### src/rtl/spi_slave_bs.sv
// SPI mode-0 target-side byte shifter: oversamples sclk/mosi/cs_n in the system clock
// domain, delivers received bytes with a strobe and shifts queued response bytes out on miso.
module spi_slave_bs #(
    parameter int unsigned SYNC_STAGES = 2,
    parameter logic [7:0]  IDLE_BYTE   = 8'hFF
) (
    input  logic       clock,
    input  logic       reset,
    input  logic       sclk,
    input  logic       cs_n,
    input  logic       mosi,
    output logic       miso,
    output logic       miso_oe,
    input  logic [7:0] tx_byte,
    input  logic       tx_v,
    output logic       tx_ready,
    output logic       tx_underrun,
    output logic [7:0] rx_byte,
    output logic       rx_v
);

    typedef enum logic {S_IDLE, S_ACTIVE} state_t;

    state_t                 r_state;
    state_t                 w_state_nxt;
    logic [SYNC_STAGES-1:0] r_sclk_sync;
    logic [SYNC_STAGES-1:0] r_cs_sync;
    logic [SYNC_STAGES-1:0] r_mosi_sync;
    logic                   r_sclk_d;
    logic [7:0]             r_shift;
    logic [7:0]             r_hold;
    logic                   r_hold_full;
    logic [6:0]             r_rx_shift;
    logic [2:0]             r_bit_cnt;

    logic w_sclk_s;
    logic w_cs_s;
    logic w_mosi_s;
    logic w_rise;
    logic w_fall;
    logic w_load;
    logic w_abort;
    logic w_shift_fall;
    logic w_rise_act;

    // mosi shares the sclk synchronizer depth so data stays aligned with the detected edge
    always_ff @(posedge clock or negedge reset) begin
        if (!reset) begin
            r_sclk_sync <= '0;
            r_cs_sync   <= '1;
            r_mosi_sync <= '0;
            r_sclk_d    <= 1'b0;
        end else begin
            r_sclk_sync <= {r_sclk_sync[SYNC_STAGES-2:0], sclk};
            r_cs_sync   <= {r_cs_sync[SYNC_STAGES-2:0], cs_n};
            r_mosi_sync <= {r_mosi_sync[SYNC_STAGES-2:0], mosi};
            r_sclk_d    <= w_sclk_s;
        end
    end

    assign w_sclk_s = r_sclk_sync[SYNC_STAGES-1];
    assign w_cs_s   = r_cs_sync[SYNC_STAGES-1];
    assign w_mosi_s = r_mosi_sync[SYNC_STAGES-1];
    assign w_rise   = w_sclk_s & ~r_sclk_d;
    assign w_fall   = ~w_sclk_s & r_sclk_d;

    always_ff @(posedge clock or negedge reset) begin
        if (!reset) begin
            r_state <= S_IDLE;
        end else begin
            r_state <= w_state_nxt;
        end
    end

    // Deselect wins over a coincident falling edge, so the final byte is never reloaded
    always_comb begin
        w_state_nxt = r_state;
        w_load      = 1'b0;
        w_abort     = 1'b0;
        case (r_state)
            S_IDLE: begin
                if (!w_cs_s) begin
                    w_state_nxt = S_ACTIVE;
                    w_load      = 1'b1;
                end
            end
            S_ACTIVE: begin
                if (w_cs_s) begin
                    w_state_nxt = S_IDLE;
                    w_abort     = 1'b1;
                end else if (w_fall && (r_bit_cnt == 3'd0)) begin
                    w_load = 1'b1;
                end
            end
            default: w_state_nxt = S_IDLE;
        endcase
    end

    assign w_shift_fall = (r_state == S_ACTIVE) && !w_cs_s && w_fall && (r_bit_cnt != 3'd0);
    assign w_rise_act   = (r_state == S_ACTIVE) && !w_cs_s && w_rise;

    assign miso     = (r_state == S_ACTIVE) ? r_shift[7] : 1'b1;
    assign miso_oe  = (r_state == S_ACTIVE);
    assign tx_ready = ~r_hold_full;

    always_ff @(posedge clock or negedge reset) begin
        if (!reset) begin
            r_shift     <= IDLE_BYTE;
            r_hold      <= '0;
            r_hold_full <= 1'b0;
            r_rx_shift  <= '0;
            r_bit_cnt   <= '0;
            rx_byte     <= '0;
            rx_v        <= 1'b0;
            tx_underrun <= 1'b0;
        end else begin
            rx_v        <= 1'b0;
            tx_underrun <= 1'b0;

            // A load with an empty holding register lets a same-cycle tx_byte bypass straight in
            if (w_load) begin
                if (r_hold_full) begin
                    r_shift     <= r_hold;
                    r_hold_full <= 1'b0;
                end else if (tx_v) begin
                    r_shift <= tx_byte;
                end else begin
                    r_shift     <= IDLE_BYTE;
                    tx_underrun <= 1'b1;
                end
            end else begin
                if (tx_v && !r_hold_full) begin
                    r_hold      <= tx_byte;
                    r_hold_full <= 1'b1;
                end
                if (w_shift_fall) begin
                    r_shift <= {r_shift[6:0], 1'b1};
                end
            end

            if (w_abort) begin
                r_bit_cnt <= '0;
            end else if (w_rise_act) begin
                r_rx_shift <= {r_rx_shift[5:0], w_mosi_s};
                r_bit_cnt  <= r_bit_cnt + 3'd1;
                if (r_bit_cnt == 3'd7) begin
                    rx_byte <= {r_rx_shift, w_mosi_s};
                    rx_v    <= 1'b1;
                end
            end
        end
    end

endmodule

### config.mk
export PLATFORM = ihp-sg13g2
export DESIGN_NAME = spi_slave_bs
export DESIGN_NICKNAME = d
export VERILOG_FILES = /design/src/rtl/spi_slave_bs.sv
export SDC_FILE = /design/constraint.sdc
export NUM_CORES = 1
export LEC_CHECK = 0
export BUFFER_PORTS_ARGS = -buffer_cell sg13g2_buf_2
export CAP_MARGIN = 20
export CORE_MARGIN = 20
export CORE_UTILIZATION = 40
export CTS_BUF_LIST = sg13g2_buf_8
export CTS_CLUSTER_DIAMETER = 150
export DETAILED_ROUTE_END_ITERATION = 16
export SLEW_MARGIN = 10
export SYNTH_ARGS = -nofsm -noshare
export SYNTH_HDL_FRONTEND = slang
export SYNTH_SLANG_ARGS = --single-unit
### constraint.sdc
create_clock -name clock -period 1.5 [get_ports clock]
set_clock_uncertainty 0.2 [all_clocks]
set_input_delay 0.225 -clock clock [delete_from_list [all_inputs] [get_ports clock]]
set_output_delay 0.225 -clock clock [all_outputs]
set_load 0.01 [all_outputs]
### Yosys cells after proc, flatten, opt, wreduce, memory -nomap -nowiden

Index checks and enable logic that the tools add are counted.
Widths: inputs -> output; s select.

* add/sub/neg operators: 1
* equal/unequal tests: 1
* mux-type cells: 21
* bitwise gates (word level): 8
* reductions and logical operators: 16

Operators with widths (count)
* $mux 8: 4
* $mux 1: 14
* $logic_and 1x1->1: 6
* $mux 3: 2
* $not 1->1: 6
* $reduce_bool 2->1: 3
* $reduce_and 2->1: 2
* $add 3x1->3 const B: 1
* $eq 3x3->1 const B: 1
* $logic_not 3->1: 1
* $reduce_and 3->1: 1
* $reduce_bool 3->1: 1
* $and 1x1->1: 2
* $logic_not 1->1: 2
* $pmux 1 s2: 1

* flip-flop bits (word level): 45
* bits of input ports: 14
* output and inout port bits: 13
* logic and storage cells: 60

### Longest topological paths before layout

Gate-level depths: netlist (run 1).

* word-level depth: 8
* mapped depth: 6
* gate-level depth less buffers: 4

### Worst setup path after synthesis (run 1)

No wires, ideal clock.

* path type: reg-to-reg
* from: reg r_state, in the netlist miso_oe
* to: reg rx_byte[0]
* library setup time: 0.118 ns
* arrival: 0.899 ns
* data required time: 1.182 ns
* path slack: 0.282 ns
* cell stages (with the launch flop): 7
* buffers on the path: 2
* clock period less this slack: 1.218 ns
* cell sequence: dfrbpq_1 and2_1 and2_1 buf_8 nand4_1 buf_4 mux2_1

* longest elaborated chain between the ends: 3
* elaborated cells on any way between the ends: 5
* classes of those cells: mux: 1; bitwise: 1; reduce/logical: 3

RTL lines
* start, declared: RTL line 24 `state_t r_state;`
* start signal, assigned: RTL line 71 `r_state <= w_state_nxt;`
* $mux 1 or $logic_and 1x1->1 (tied branches): RTL line 80, 100
* $not 1->1 (no source line) or $logic_and 1x1->1 (tied branches)
* $reduce_and 3->1 (no source line) *
* end signal, assigned: RTL line 147 `rx_byte <= {r_rx_shift, w_mosi_s};`
* end, declared: RTL line 18 `output logic [7:0] rx_byte,`

Every way passes the cells marked *; elsewhere a longest branch is shown, timed or not.
A chain may end at the register's enable or synchronous reset.

### Final worst setup path (run 1)

* from: reg r_state, in the netlist miso_oe
* to: reg rx_byte[5]

Same word-level chain as after synthesis.

==> results of run 1 <==
## state kept, by name (all words and copies together) (netlist names), 2 cells and up
signal / cells
r_sclk_sync: 2
r_hold: 8
rx_byte: 8
r_bit_cnt: 3
r_rx_shift: 7
r_shift: 8
r_mosi_sync: 2
r_cs_sync: 2
## Yosys cell counts
master	number	share of area
sg13g2_dfrbpq_1	45	0.65
sg13g2_mux2_1	30	0.16
sg13g2_nand2b_1	11	0.029
sg13g2_o21ai_1	10	0.027
sg13g2_inv_1	7	0.011
sg13g2_mux2_2	7	0.041
sg13g2_nor2_1	4	0.0085
sg13g2_buf_2	3	0.0080
sg13g2_and2_1	2	0.0053
sg13g2_buf_4	2	0.0085
sg13g2_nand3_1	2	0.0053
sg13g2_nand4_1	2	0.0064
sg13g2_a21oi_1	1	0.0027
sg13g2_a221oi_1	1	0.0043
sg13g2_a22oi_1	1	0.0032
sg13g2_and4_1	1	0.0043
sg13g2_buf_1	1	0.0021
sg13g2_buf_8	1	0.0069
sg13g2_nand2_1	1	0.0021
sg13g2_nand3b_1	1	0.0037
sg13g2_nor2b_2	1	0.0037
sg13g2_nor3_1	1	0.0027
sg13g2_xnor2_1	1	0.0043
sg13g2_xor2_1	1	0.0043
## cells by family after synthesis
kind of cell / Yosys count / synth area share
and+or+nand+nor: 26 / 0.0713
AOI/OAI and AO/OA: 13 / 0.0367
DFF: 45 / 0.646
muxes: 37 / 0.201
xor gates and xnor gates: 2 / 0.00851
buffers and inverters: 14 / 0.0367
## cell usage in the layout, fill, tap and decap left out, drive strengths merged
cell type,synthesis,final
o21ai,10,10
nand4,2,2
nand2,1,1
nor3,1,1
nand2b,11,11
a21oi,1,1
a22oi,1,1
inv,7,10
buf,7,54
nand3b,1,1
xor2,1,1
xnor2,1,1
nor2,4,4
and4,1,1
nor2b,1,1
and2,2,2
a221oi,1,1
dfrbpq,45,45
dlygate4sd3,0,6
nand3,2,2
mux2,37,37
## worst paths after layout
| check | startpoint | end | slack (ps) | cells past startpoint |
|---|---|---|---|---|
| hold / removal | reset | r_sclk_sync[0] | 30 | 1 |
| setup / recovery | miso_oe | rx_byte[5] | 120 | 5 |
| max in group asynchronous | reset | r_shift[0] | 630 | 3 |
| hold reg to reg | r_sclk_sync[1] | r_sclk_d | 30 | 0 |
| min in group clock | r_sclk_sync[1] | r_sclk_d | 30 | 0 |
| setup reg to reg | miso_oe | rx_byte[5] | 120 | 5 |
## stage by stage
step                area, µm²  total power [mW]   util  setup WS (ps)
finish                   4040              2.97  0.505            119
global placement         3720              2.21  0.464            208
floorplan                3410              2.14      -            282
CTS                      4040              2.99  0.505            137
global route             4040              3.07  0.505           60.0
detailed placement       3720              2.23  0.464            162
## repair_timing
| action | CTS | global route |
|---|---|---|
| hold buffers | 6 | 0 |
| endpoints found under the hold margin | 6 | 0 |
| setup endpoints to repair | 0 | 0 |
| setup buffers | 0 | 0 |
## routing by layer
metal   up-vias  wire [µm]  global-route usage  share of wire
Metal1      623          -                   -              -
Metal2      551       2900               0.119           0.55
Metal3       10       2230              0.0660           0.43
Metal4        0        101                   0          0.019
Metal5        -          0                   0              0
## layout make-up
class | instances | share of cell area
Multi-Input combinational cell | 78 | 0.268
Clock buffer | 9 | 0.0525
Clock inverter | 3 | 0.00404
Sequential cell | 45 | 0.545
Inverter | 7 | 0.00943
Timing Repair Buffer | 51 | 0.121
## critical path, delay by kind of cell, from the launching register on
kind	cells	cell delay, ps
buffers and inverters	1	170
multiplexers	1	140
flip-flops	1	230
AND/OR/NAND/NOR	3	510
## power groups by stage
stage	Clock (mW)	Sequential, mW	Combinational [mW]
2_1_floorplan	0	1.92	0.213
3_3_place_gp	0	1.94	0.274
3_5_place_dp	0	1.95	0.282
4_1_cts	0.757	1.94	0.295
5_1_grt	0.800	1.95	0.324
6_report	0.740	1.93	0.292
==> run_summary.xml, run 1 <==
<?xml version="1.0" encoding="UTF-8"?>
<metrics>
  <group name="worst_hold_path">
    <metric name="hold_class" unit="">primary input to asynchronous set/reset pin</metric>
  </group>
  <group name="power">
    <metric name="combinationalPowerShare" unit="">0.099</metric>
    <metric name="sw_frac_of_total" unit="">0.158</metric>
    <metric name="p_clk_frac" unit="">0.249</metric>
    <metric name="max-vdd-ir-drop" unit="mV">4.19</metric>
    <metric name="power_switching" unit="mW">0.469</metric>
    <metric name="cellLeakagePower" unit="nW">276</metric>
    <metric name="power.sequential.fraction" unit="">0.652</metric>
    <metric name="cellPowerDensity" unit="mW/mm²">734</metric>
    <metric name="p_int" unit="mW">2.50</metric>
  </group>
  <group name="detailed_routing">
    <metric name="routedWlPerCell" unit="µm">27.1</metric>
    <metric name="drt.antenna.violating_nets" unit="">0</metric>
    <metric name="dr_total_vias" unit="">1184</metric>
    <metric name="detail_route.iter0.violations" unit="">77</metric>
    <metric name="detail_route.drc_violations" unit="">0</metric>
    <metric name="drt_wl_total" unit="mm">5.22</metric>
    <metric name="detail_route.first_pass.iterations" unit="">4</metric>
    <metric name="drt-vias-per-instance" unit="">6.13</metric>
  </group>
  <group name="timing">
    <metric name="timing.final.max_slew_violations" unit="">0</metric>
    <metric name="report.final.hold_viol_count" unit="">0</metric>
    <metric name="achievable_clock_frequency" unit="MHz">724</metric>
    <metric name="final_period_minus_worst_setup_slack" unit="ps">1380</metric>
    <metric name="hold_slack" unit="ps">25.4</metric>
    <metric name="fanout_violations" unit="">0</metric>
    <metric name="timing_worst_slew_pin_value" unit="ps">263</metric>
    <metric name="slew_headroom" unit="">0.895</metric>
    <metric name="timing.final.crit_share" unit="">0.920</metric>
    <metric name="fin_setup_tns" unit="ps">0</metric>
    <metric name="grt_setup_unrepaired" unit="">false</metric>
    <metric name="setup-violations-final" unit="">0</metric>
  </group>
  <group name="cells_and_area">
    <metric name="number_of_fillers_in_the_final_layout" unit="">442</metric>
    <metric name="final-seq-area" unit="mm²">0.00220</metric>
    <metric name="diodes" unit="">0</metric>
    <metric name="multiInputGateArea" unit="mm²">0.00108</metric>
    <metric name="layout-area-overhead-vs-synth" unit="%">18.5</metric>
    <metric name="share_of_layout_cells_above_drive_strength_1" unit="">0.244</metric>
    <metric name="post_layout_nonfiller_instances" unit="">193</metric>
    <metric name="fin_nets" unit="">206</metric>
  </group>
  <group name="cts">
    <metric name="clkLatencyLatePin" unit="ps">170</metric>
    <metric name="cts-buffers-inserted" unit="">9</metric>
    <metric name="htree_levels" unit="">3</metric>
    <metric name="cts_resized" unit="">0</metric>
    <metric name="cts_tree" unit="">done</metric>
    <metric name="root_buffer" unit="">sg13g2_buf_8</metric>
    <metric name="clk_pin_slew_worst_paths" unit="ps">30</metric>
    <metric name="clk_sink_count" unit="">45</metric>
    <metric name="clockBufferDepth" unit="">2</metric>
  </group>
  <group name="setup_path">
    <metric name="endpoint_kind" unit="">register</metric>
    <metric name="worst_ep_arrival_time" unit="ps">1230</metric>
    <metric name="worst-setup-path-type" unit="">register to register</metric>
    <metric name="critical_path.max_fanout" unit="">7</metric>
    <metric name="crit_path_top_delay_cell" unit="">sg13g2_nand4_1</metric>
    <metric name="setup.worst_path.start_class" unit="">register</metric>
    <metric name="worstPathCellList" unit="">and2_1 -&gt; and2_1 -&gt; nand4_1 -&gt; buf_4 -&gt; mux2_1</metric>
    <metric name="worstPathRequired" unit="ps">1350</metric>
    <metric name="critical-path-top-cell-by-count" unit="">sg13g2_and2_1</metric>
    <metric name="cp_slowest_stage_delay" unit="ps">240</metric>
  </group>
  <group name="floorplan">
    <metric name="ioPinCount" unit="">27</metric>
    <metric name="core.rowCount" unit="">23</metric>
    <metric name="die_h" unit="µm">132</metric>
    <metric name="die-width" unit="µm">132</metric>
    <metric name="die-area" unit="mm²">0.0175</metric>
    <metric name="tapcell.inserted" unit="">0</metric>
    <metric name="initial_utilization" unit="">0.426</metric>
    <metric name="core_ar" unit="mm²">0.00801</metric>
  </group>
  <group name="logic_synthesis">
    <metric name="yosysWarnings" unit="">1</metric>
    <metric name="syn-instance-count" unit="">137</metric>
    <metric name="synthDistinctLibCells" unit="">24</metric>
    <metric name="synth_seq_cells" unit="">45</metric>
    <metric name="syn_area" unit="mm²">0.00341</metric>
    <metric name="synth_area_per_cell" unit="µm²">24.9</metric>
    <metric name="postSynthNetCount" unit="">151</metric>
    <metric name="synth-seq-area-share" unit="">0.646</metric>
  </group>
  <group name="global_routing">
    <metric name="wire_length_of_the_first_global_routing_pass" unit="mm">8.46</metric>
    <metric name="groute.usage.overall" unit="">0.0445</metric>
    <metric name="gr-total-overflow" unit="">0</metric>
    <metric name="maximum_number_of_pins_on_one_net_before_global_route_repair" unit="">9</metric>
    <metric name="first_global_vias" unit="">1342</metric>
    <metric name="antenna_found_initial" unit="">0</metric>
  </group>
  <group name="place">
    <metric name="place.gp.congestion" unit="">0.492</metric>
    <metric name="place.port_buffers" unit="">26</metric>
    <metric name="detailed_place_hpwl" unit="mm">3.90</metric>
    <metric name="dp_cells" unit="">175</metric>
  </group>
  <group name="status">
    <metric name="run_status" unit="">finished clean</metric>
  </group>
  <group name="job">
    <metric name="number_of_maximum_capacitance_constraint_violations" unit="">0</metric>
  </group>
</metrics>
(Power assumes the default switching activity.)
==> run 2, diff against run 1 <==
--- a/config.mk
+++ b/config.mk
@@ -7,7 +7,6 @@
 export LEC_CHECK = 0
 export BUFFER_PORTS_ARGS = -buffer_cell sg13g2_buf_2
 export CAP_MARGIN = 20
-export CORE_MARGIN = 20
 export CORE_UTILIZATION = 40
 export CTS_BUF_LIST = sg13g2_buf_8
 export CTS_CLUSTER_DIAMETER = 150
==> run 2 against run 1 <==
The flow now finishes with violations (hold timing). Final cell count shrank 3.1%. Sequential power is essentially flat. Critical path depth is the same. Wire length shrank 8.8%. Critical path type unchanged. Highest routed layer unchanged.
==> run_summary.xml, run 2 (synthesis results as in run 1) <==
<?xml version="1.0" encoding="UTF-8"?>
<metrics>
  <group name="floorplan">
    <metric name="core_ar" unit="mm²">0.00832</metric>
    <metric name="tapcell.inserted" unit="">0</metric>
    <metric name="ioPinCount" unit="">27</metric>
    <metric name="die-width" unit="µm">127</metric>
    <metric name="core.rowCount" unit="">24</metric>
    <metric name="initial_utilization" unit="">0.410</metric>
    <metric name="die-area" unit="mm²">0.0162</metric>
    <metric name="die_h" unit="µm">127</metric>
  </group>
  <group name="global_routing">
    <metric name="wire_length_of_the_first_global_routing_pass" unit="mm">7.90</metric>
    <metric name="first_global_vias" unit="">1254</metric>
    <metric name="busiest_metal_layer_after_global_routing" unit="">Metal2</metric>
    <metric name="antenna_found_initial" unit="">0</metric>
    <metric name="groute.usage.overall" unit="">0.0458</metric>
    <metric name="grt_use_metal2" unit="">0.111</metric>
    <metric name="gr-total-overflow" unit="">0</metric>
    <metric name="groute.layer.metal3.usage" unit="">0.0756</metric>
    <metric name="globalRoutemetal4Util" unit="">0.000887</metric>
    <metric name="maximum_number_of_pins_on_one_net_before_global_route_repair" unit="">9</metric>
  </group>
  <group name="detailed_routing">
    <metric name="routedWlPerCell" unit="µm">25.5</metric>
    <metric name="drt_wl_total" unit="mm">4.76</metric>
    <metric name="drt.antenna.violating_nets" unit="">0</metric>
    <metric name="detail_route.drc_violations" unit="">0</metric>
    <metric name="drt-vias-per-instance" unit="">5.88</metric>
    <metric name="detail_route.iter0.violations" unit="">55</metric>
    <metric name="detail_route.first_pass.iterations" unit="">4</metric>
    <metric name="dr_total_vias" unit="">1099</metric>
  </group>
  <group name="cts">
    <metric name="cts_tree" unit="">done</metric>
    <metric name="clk_sink_count" unit="">45</metric>
    <metric name="clk_pin_slew_worst_paths" unit="ps">30</metric>
    <metric name="root_buffer" unit="">sg13g2_buf_8</metric>
    <metric name="clockBufferDepth" unit="">2</metric>
    <metric name="cts-buffers-inserted" unit="">9</metric>
    <metric name="post_cts_setup_buffer_count" unit="">0</metric>
    <metric name="clkLatencyLatePin" unit="ps">170</metric>
    <metric name="htree_levels" unit="">3</metric>
  </group>
  <group name="timing">
    <metric name="slew_headroom" unit="">0.884</metric>
    <metric name="timing.final.max_slew_violations" unit="">0</metric>
    <metric name="timing_worst_slew_pin_value" unit="ps">290</metric>
    <metric name="setup-violations-final" unit="">0</metric>
    <metric name="fanout_violations" unit="">0</metric>
    <metric name="report.final.hold_viol_count" unit="">1</metric>
    <metric name="fin_setup_tns" unit="ps">0</metric>
    <metric name="worst_slack" unit="ps">190</metric>
    <metric name="final_period_minus_worst_setup_slack" unit="ps">1310</metric>
    <metric name="achievable_clock_frequency" unit="MHz">763</metric>
    <metric name="timing.final.crit_share" unit="">0.873</metric>
    <metric name="grt_setup_unrepaired" unit="">false</metric>
    <metric name="hold_slack" unit="ps">-0.504</metric>
  </group>
  <group name="setup_path">
    <metric name="endpoint_kind" unit="">register</metric>
    <metric name="worst_ep_arrival_time" unit="ps">1160</metric>
    <metric name="setup.worst_path.start_class" unit="">register</metric>
    <metric name="worst-setup-path-type" unit="">register to register</metric>
    <metric name="worstPathRequired" unit="ps">1350</metric>
    <metric name="critical_path.max_fanout" unit="">7</metric>
  </group>
  <group name="place">
    <metric name="dpl-instance-area" unit="mm²">0.00369</metric>
    <metric name="preCtsSetupSlack" unit="ps">187</metric>
    <metric name="place.gp.congestion" unit="">0.477</metric>
    <metric name="place.port_buffers" unit="">26</metric>
    <metric name="detailed_place_hpwl" unit="mm">3.61</metric>
  </group>
  <group name="cells_and_area">
    <metric name="share_of_layout_cells_above_drive_strength_1" unit="">0.246</metric>
    <metric name="layout-area-overhead-vs-synth" unit="%">17.2</metric>
    <metric name="utilization" unit="">0.481</metric>
    <metric name="reg_top3" unit="">r_hold x8, r_shift x8, rx_byte x8</metric>
    <metric name="diodes" unit="">0</metric>
    <metric name="stdcell_area" unit="mm²">0.00400</metric>
    <metric name="most-common-layout-cells" unit="">45 x sg13g2_dfrbpq_1, 30 x sg13g2_mux2_1, 27 x sg13g2_buf_2, 11 x sg13g2_nand2b_1, 11 x sg13g2_buf_1</metric>
    <metric name="layout.cells.most_common" unit="">sg13g2_dfrbpq_1</metric>
    <metric name="fin_nets" unit="">200</metric>
    <metric name="number_of_fillers_in_the_final_layout" unit="">457</metric>
  </group>
  <group name="status">
    <metric name="failed_checks" unit="">hold timing</metric>
    <metric name="run_status" unit="">complete, but fails checks</metric>
  </group>
  <group name="power">
    <metric name="max-vdd-ir-drop" unit="mV">4.48</metric>
    <metric name="cellPowerDensity" unit="mW/mm²">738</metric>
    <metric name="cellLeakagePower" unit="nW">300</metric>
  </group>
  <group name="worst_hold_path">
    <metric name="hold_class" unit="">register to register</metric>
  </group>
  <group name="job">
    <metric name="number_of_maximum_capacitance_constraint_violations" unit="">0</metric>
  </group>
</metrics>
[run 2: cell count changes in the layout (fill, tap and decap cells not counted), sizes merged]
cell,delta
dlygate4sd3,-1
buf,-5
[run 2: power by group]
group	total [mW]	switching, mW	internal (mW)
Combinational	0.283	0.0986	0.184
Clock	0.730	0.284	0.446
Sequential	1.94	0.0709	1.86
[run 2: what timing repair did]
item	4_1_cts	5_1_grt
hold buffers	5	0
gates resized for setup	0	0
hold endpoints to repair	5	0
[run 2: metrics by stage]
step	power [mW]	cells
2_1_floorplan	2.14	137
3_3_place_gp	2.21	170
3_5_place_dp	2.23	170
4_1_cts	2.97	187
5_1_grt	3.06	187
6_report	2.95	187
[run 2: per-layer routing]
metal | vias up | routed length (µm)
Metal1 | 611 | -
Metal3 | 6 | 2140
Metal5 | - | 0
Metal2 | 482 | 2600
Metal4 | 0 | 29
[run 2: path summary, 6_finish.rpt]
path                               from        endpoint  slack [ps]  cells past startpoint
setup / recovery                miso_oe      rx_byte[1]         190                      5
hold / removal             r_cs_sync[0]    r_cs_sync[1]        -0.5                      0
min in group asynchronous         reset       r_hold[7]          80                      1
hold reg to reg            r_cs_sync[0]    r_cs_sync[1]        -0.5                      0
setup reg to reg                miso_oe      rx_byte[1]         190                      5
max in group asynchronous         reset  r_mosi_sync[1]         640                      3
[run 2: critical path: stages (launching register included)]
cell	delay (ps)
sg13g2_dfrbpq_1	220
sg13g2_and2_1	140
sg13g2_and2_1	110
sg13g2_nand4_1	220
sg13g2_buf_4	160
sg13g2_mux2_1	140
[run 2: layout make-up]
cell class / instances / area (µm²) / area share
clock buffers: 9 / 212 / 0.0531
clock inverters: 3 / 16.3 / 0.00409
inverters: 7 / 38.1 / 0.00953
multi-input cells: 78 / 1080 / 0.271
flip-flops and latches: 45 / 2200 / 0.552
repair buffers: 45 / 445 / 0.111
==> run 3, diff against run 2 <==
--- a/config.mk
+++ b/config.mk
@@ -6,11 +6,11 @@
 export NUM_CORES = 1
 export LEC_CHECK = 0
 export BUFFER_PORTS_ARGS = -buffer_cell sg13g2_buf_2
-export CAP_MARGIN = 20
 export CORE_UTILIZATION = 40
-export CTS_BUF_LIST = sg13g2_buf_8
+export CTS_BUF_LIST = sg13g2_buf_8 sg13g2_buf_16
 export CTS_CLUSTER_DIAMETER = 150
 export DETAILED_ROUTE_END_ITERATION = 16
+export PLACE_DENSITY = 0.6
 export SLEW_MARGIN = 10
 export SYNTH_ARGS = -nofsm -noshare
 export SYNTH_HDL_FRONTEND = slang
==> run 3 against run 2 <==
The run now ends clean. Clock power increased by 1%. Wire length increased by 4.9%. Via count increased by 1.4%. Core utilization increased by 0.26 points. Count of clock-buffer cells in the layout unchanged. Total power increased by 0.40%. Non-clock buffer count increased by 2. Sequential share of layout area decreased by 0.30 points. Hold slack improved by 19 ps. Critical path depth unchanged. Flip-flop and latch count unchanged. Largest power group unchanged.
==> run_summary.xml, run 3 (synthesis results as in run 1) <==
<?xml version="1.0" encoding="UTF-8"?>
<metrics>
  <group name="detailed_routing">
    <metric name="routedWlPerCell" unit="µm">26.4</metric>
    <metric name="dr_total_vias" unit="">1114</metric>
    <metric name="drt.antenna.violating_nets" unit="">0</metric>
    <metric name="metal4_length" unit="µm">10</metric>
    <metric name="detail_route.iter0.violations" unit="">64</metric>
    <metric name="drt-vias-per-instance" unit="">5.89</metric>
    <metric name="detail_route.drc_violations" unit="">0</metric>
    <metric name="detail_route.first_pass.iterations" unit="">2</metric>
    <metric name="drt_wl_total" unit="mm">5.00</metric>
    <metric name="metal2_length" unit="mm">2.71</metric>
    <metric name="metal3WireLength" unit="mm">2.28</metric>
  </group>
  <group name="timing">
    <metric name="slew_headroom" unit="">0.886</metric>
    <metric name="fin_setup_tns" unit="ps">0</metric>
    <metric name="timing_worst_slew_pin_value" unit="ps">286</metric>
    <metric name="setup-violations-final" unit="">0</metric>
    <metric name="final_period_minus_worst_setup_slack" unit="ps">1310</metric>
    <metric name="report.final.hold_viol_count" unit="">0</metric>
    <metric name="grt_setup_unrepaired" unit="">false</metric>
    <metric name="fanout_violations" unit="">0</metric>
    <metric name="achievable_clock_frequency" unit="MHz">765</metric>
    <metric name="timing.final.crit_share" unit="">0.871</metric>
    <metric name="hold_slack" unit="ps">18.2</metric>
    <metric name="timing.final.max_slew_violations" unit="">0</metric>
  </group>
  <group name="worst_hold_path">
    <metric name="hold_class" unit="">register to register</metric>
    <metric name="worst_hold_startpoint" unit="">r_sclk_sync[1]</metric>
  </group>
  <group name="floorplan">
    <metric name="die-area" unit="mm²">0.0162</metric>
    <metric name="die-width" unit="µm">127</metric>
    <metric name="ioPinCount" unit="">27</metric>
    <metric name="core.rowCount" unit="">24</metric>
    <metric name="die_h" unit="µm">127</metric>
    <metric name="core_ar" unit="mm²">0.00832</metric>
    <metric name="initial_utilization" unit="">0.410</metric>
    <metric name="tapcell.inserted" unit="">0</metric>
  </group>
  <group name="cells_and_area">
    <metric name="number_of_fillers_in_the_final_layout" unit="">458</metric>
    <metric name="stdcell_area" unit="mm²">0.00402</metric>
    <metric name="post_layout_nonfiller_instances" unit="">189</metric>
    <metric name="layout.cells.most_common" unit="">sg13g2_dfrbpq_1</metric>
    <metric name="utilization" unit="">0.483</metric>
    <metric name="share_of_layout_cells_above_drive_strength_1" unit="">0.254</metric>
    <metric name="most-common-layout-cells" unit="">45 x sg13g2_dfrbpq_1, 30 x sg13g2_mux2_1, 30 x sg13g2_buf_2, 11 x sg13g2_nand2b_1</metric>
    <metric name="fin_nets" unit="">202</metric>
    <metric name="reg_top3" unit="">r_hold x8, r_shift x8, rx_byte x8</metric>
    <metric name="layout-area-overhead-vs-synth" unit="%">17.8</metric>
    <metric name="diodes" unit="">0</metric>
  </group>
  <group name="place">
    <metric name="place.gp.congestion" unit="">0.472</metric>
    <metric name="place.port_buffers" unit="">26</metric>
    <metric name="dp_cells" unit="">171</metric>
    <metric name="dpl-instance-area" unit="mm²">0.00369</metric>
    <metric name="detailed_place_hpwl" unit="mm">3.63</metric>
  </group>
  <group name="global_routing">
    <metric name="antenna_found_initial" unit="">0</metric>
    <metric name="wire_length_of_the_first_global_routing_pass" unit="mm">8.26</metric>
    <metric name="gr-total-overflow" unit="">0</metric>
    <metric name="first_global_vias" unit="">1286</metric>
    <metric name="groute.usage.overall" unit="">0.0470</metric>
    <metric name="maximum_number_of_pins_on_one_net_before_global_route_repair" unit="">9</metric>
  </group>
  <group name="setup_path">
    <metric name="worst_ep_arrival_time" unit="ps">1160</metric>
    <metric name="cp_slowest_stage_delay" unit="ps">230</metric>
    <metric name="worstPathRequired" unit="ps">1350</metric>
    <metric name="worstPathCellList" unit="">and2_1 -&gt; and2_1 -&gt; nand4_1 -&gt; buf_2 -&gt; mux2_1</metric>
    <metric name="worst-setup-path-type" unit="">register to register</metric>
    <metric name="critical_path.max_fanout" unit="">8</metric>
    <metric name="top_cell_family_by_delay_on_the_critical_path" unit="">simple AND/OR/NAND/NOR gates</metric>
    <metric name="crit_path_top_delay_cell" unit="">sg13g2_dfrbpq_1</metric>
    <metric name="path_buf_inv" unit="">1</metric>
    <metric name="setup.worst_path.start" unit="">miso_oe</metric>
    <metric name="rr_startpoint" unit="">miso_oe</metric>
    <metric name="critical-path-top-cell-by-count" unit="">sg13g2_and2_1</metric>
    <metric name="setup.worst_path.start_class" unit="">register</metric>
    <metric name="endpoint_kind" unit="">register</metric>
  </group>
  <group name="cts">
    <metric name="post_cts_setup_buffer_count" unit="">0</metric>
    <metric name="root_buffer" unit="">sg13g2_buf_8</metric>
    <metric name="cts-buffers-inserted" unit="">9</metric>
    <metric name="postCtsHoldBufs" unit="">6</metric>
    <metric name="clk_pin_slew_worst_paths" unit="ps">30</metric>
    <metric name="cts_tree" unit="">done</metric>
    <metric name="clk_sink_count" unit="">45</metric>
    <metric name="cts_resized" unit="">0</metric>
    <metric name="clockBufferDepth" unit="">2</metric>
    <metric name="clkLatencyLatePin" unit="ps">170</metric>
    <metric name="htree_levels" unit="">3</metric>
  </group>
  <group name="power">
    <metric name="power_switching" unit="mW">0.462</metric>
    <metric name="max-vdd-ir-drop" unit="mV">3.52</metric>
    <metric name="cellLeakagePower" unit="nW">298</metric>
    <metric name="combinationalPowerShare" unit="">0.097</metric>
    <metric name="cellPowerDensity" unit="mW/mm²">737</metric>
    <metric name="power.sequential.fraction" unit="">0.654</metric>
    <metric name="sw_frac_of_total" unit="">0.156</metric>
    <metric name="p_int" unit="mW">2.50</metric>
    <metric name="p_clk_frac" unit="">0.250</metric>
  </group>
  <group name="status">
    <metric name="run_status" unit="">finished clean</metric>
  </group>
  <group name="job">
    <metric name="number_of_maximum_capacitance_constraint_violations" unit="">0</metric>
  </group>
</metrics>
## run 3: cell count changes in the layout (fill, tap and decap cells not counted)
cell                  change
sg13g2_buf_1              -1
sg13g2_buf_2              +3
sg13g2_buf_4              -1
sg13g2_dlygate4sd3_1      +1
## run 3: area by class of cell
class                      instances  area [µm²]  share of cell area
inverter                           7        38.1             0.00948
multi-input combinational         78        1080               0.269
clock buffer                       9         212              0.0528
timing repair buffer              47         466               0.116
sequential                        45        2200               0.549
clock inverter                     3        16.3             0.00406
## run 3: power groups by stage
stage,registers [mW],clock network (mW),logic (mW)
5_1_grt,1.95,0.808,0.321
3_5_place_dp,1.95,0,0.280
2_1_floorplan,1.92,0,0.213
3_3_place_gp,1.94,0,0.274
4_1_cts,1.93,0.764,0.293
6_report,1.93,0.739,0.287
## run 3: worst register-to-register path: cells and delay by family (launching register included)
kind	cells	stage delay, ps
muxes	1	160
and+or+nand+nor	3	410
DFF	1	230
buffers and inverters	1	190
## run 3: layer usage
| metal | up-vias | global-route usage | share of wire |
|---|---|---|---|
| Metal1 | 614 | - | - |
| Metal2 | 498 | 0.113 | 0.54 |
| Metal3 | 2 | 0.0786 | 0.46 |
| Metal4 | 0 | 0 | 0.0020 |
| Metal5 | - | 0 | 0 |
## run 3: path summary, 6_finish.rpt
kind	slack, ps	endpoint	cells past startpoint
worst max-delay path	190	rx_byte[0]	5
worst min-delay path	20	r_sclk_d	0
worst max register to register	190	rx_byte[0]	5
worst min register to register	20	r_sclk_d	0
max in group asynchronous	640	r_bit_cnt[0]	3
min in group asynchronous	70	r_shift[7]	1
## run 3: through the flow
step | power, mW | worst slack (ps)
after global placement | 2.22 | 216
after CTS | 2.99 | 194
after floorplan | 2.14 | 282
after global routing | 3.08 | 115
after detailed placement | 2.23 | 189
final | 2.96 | 193
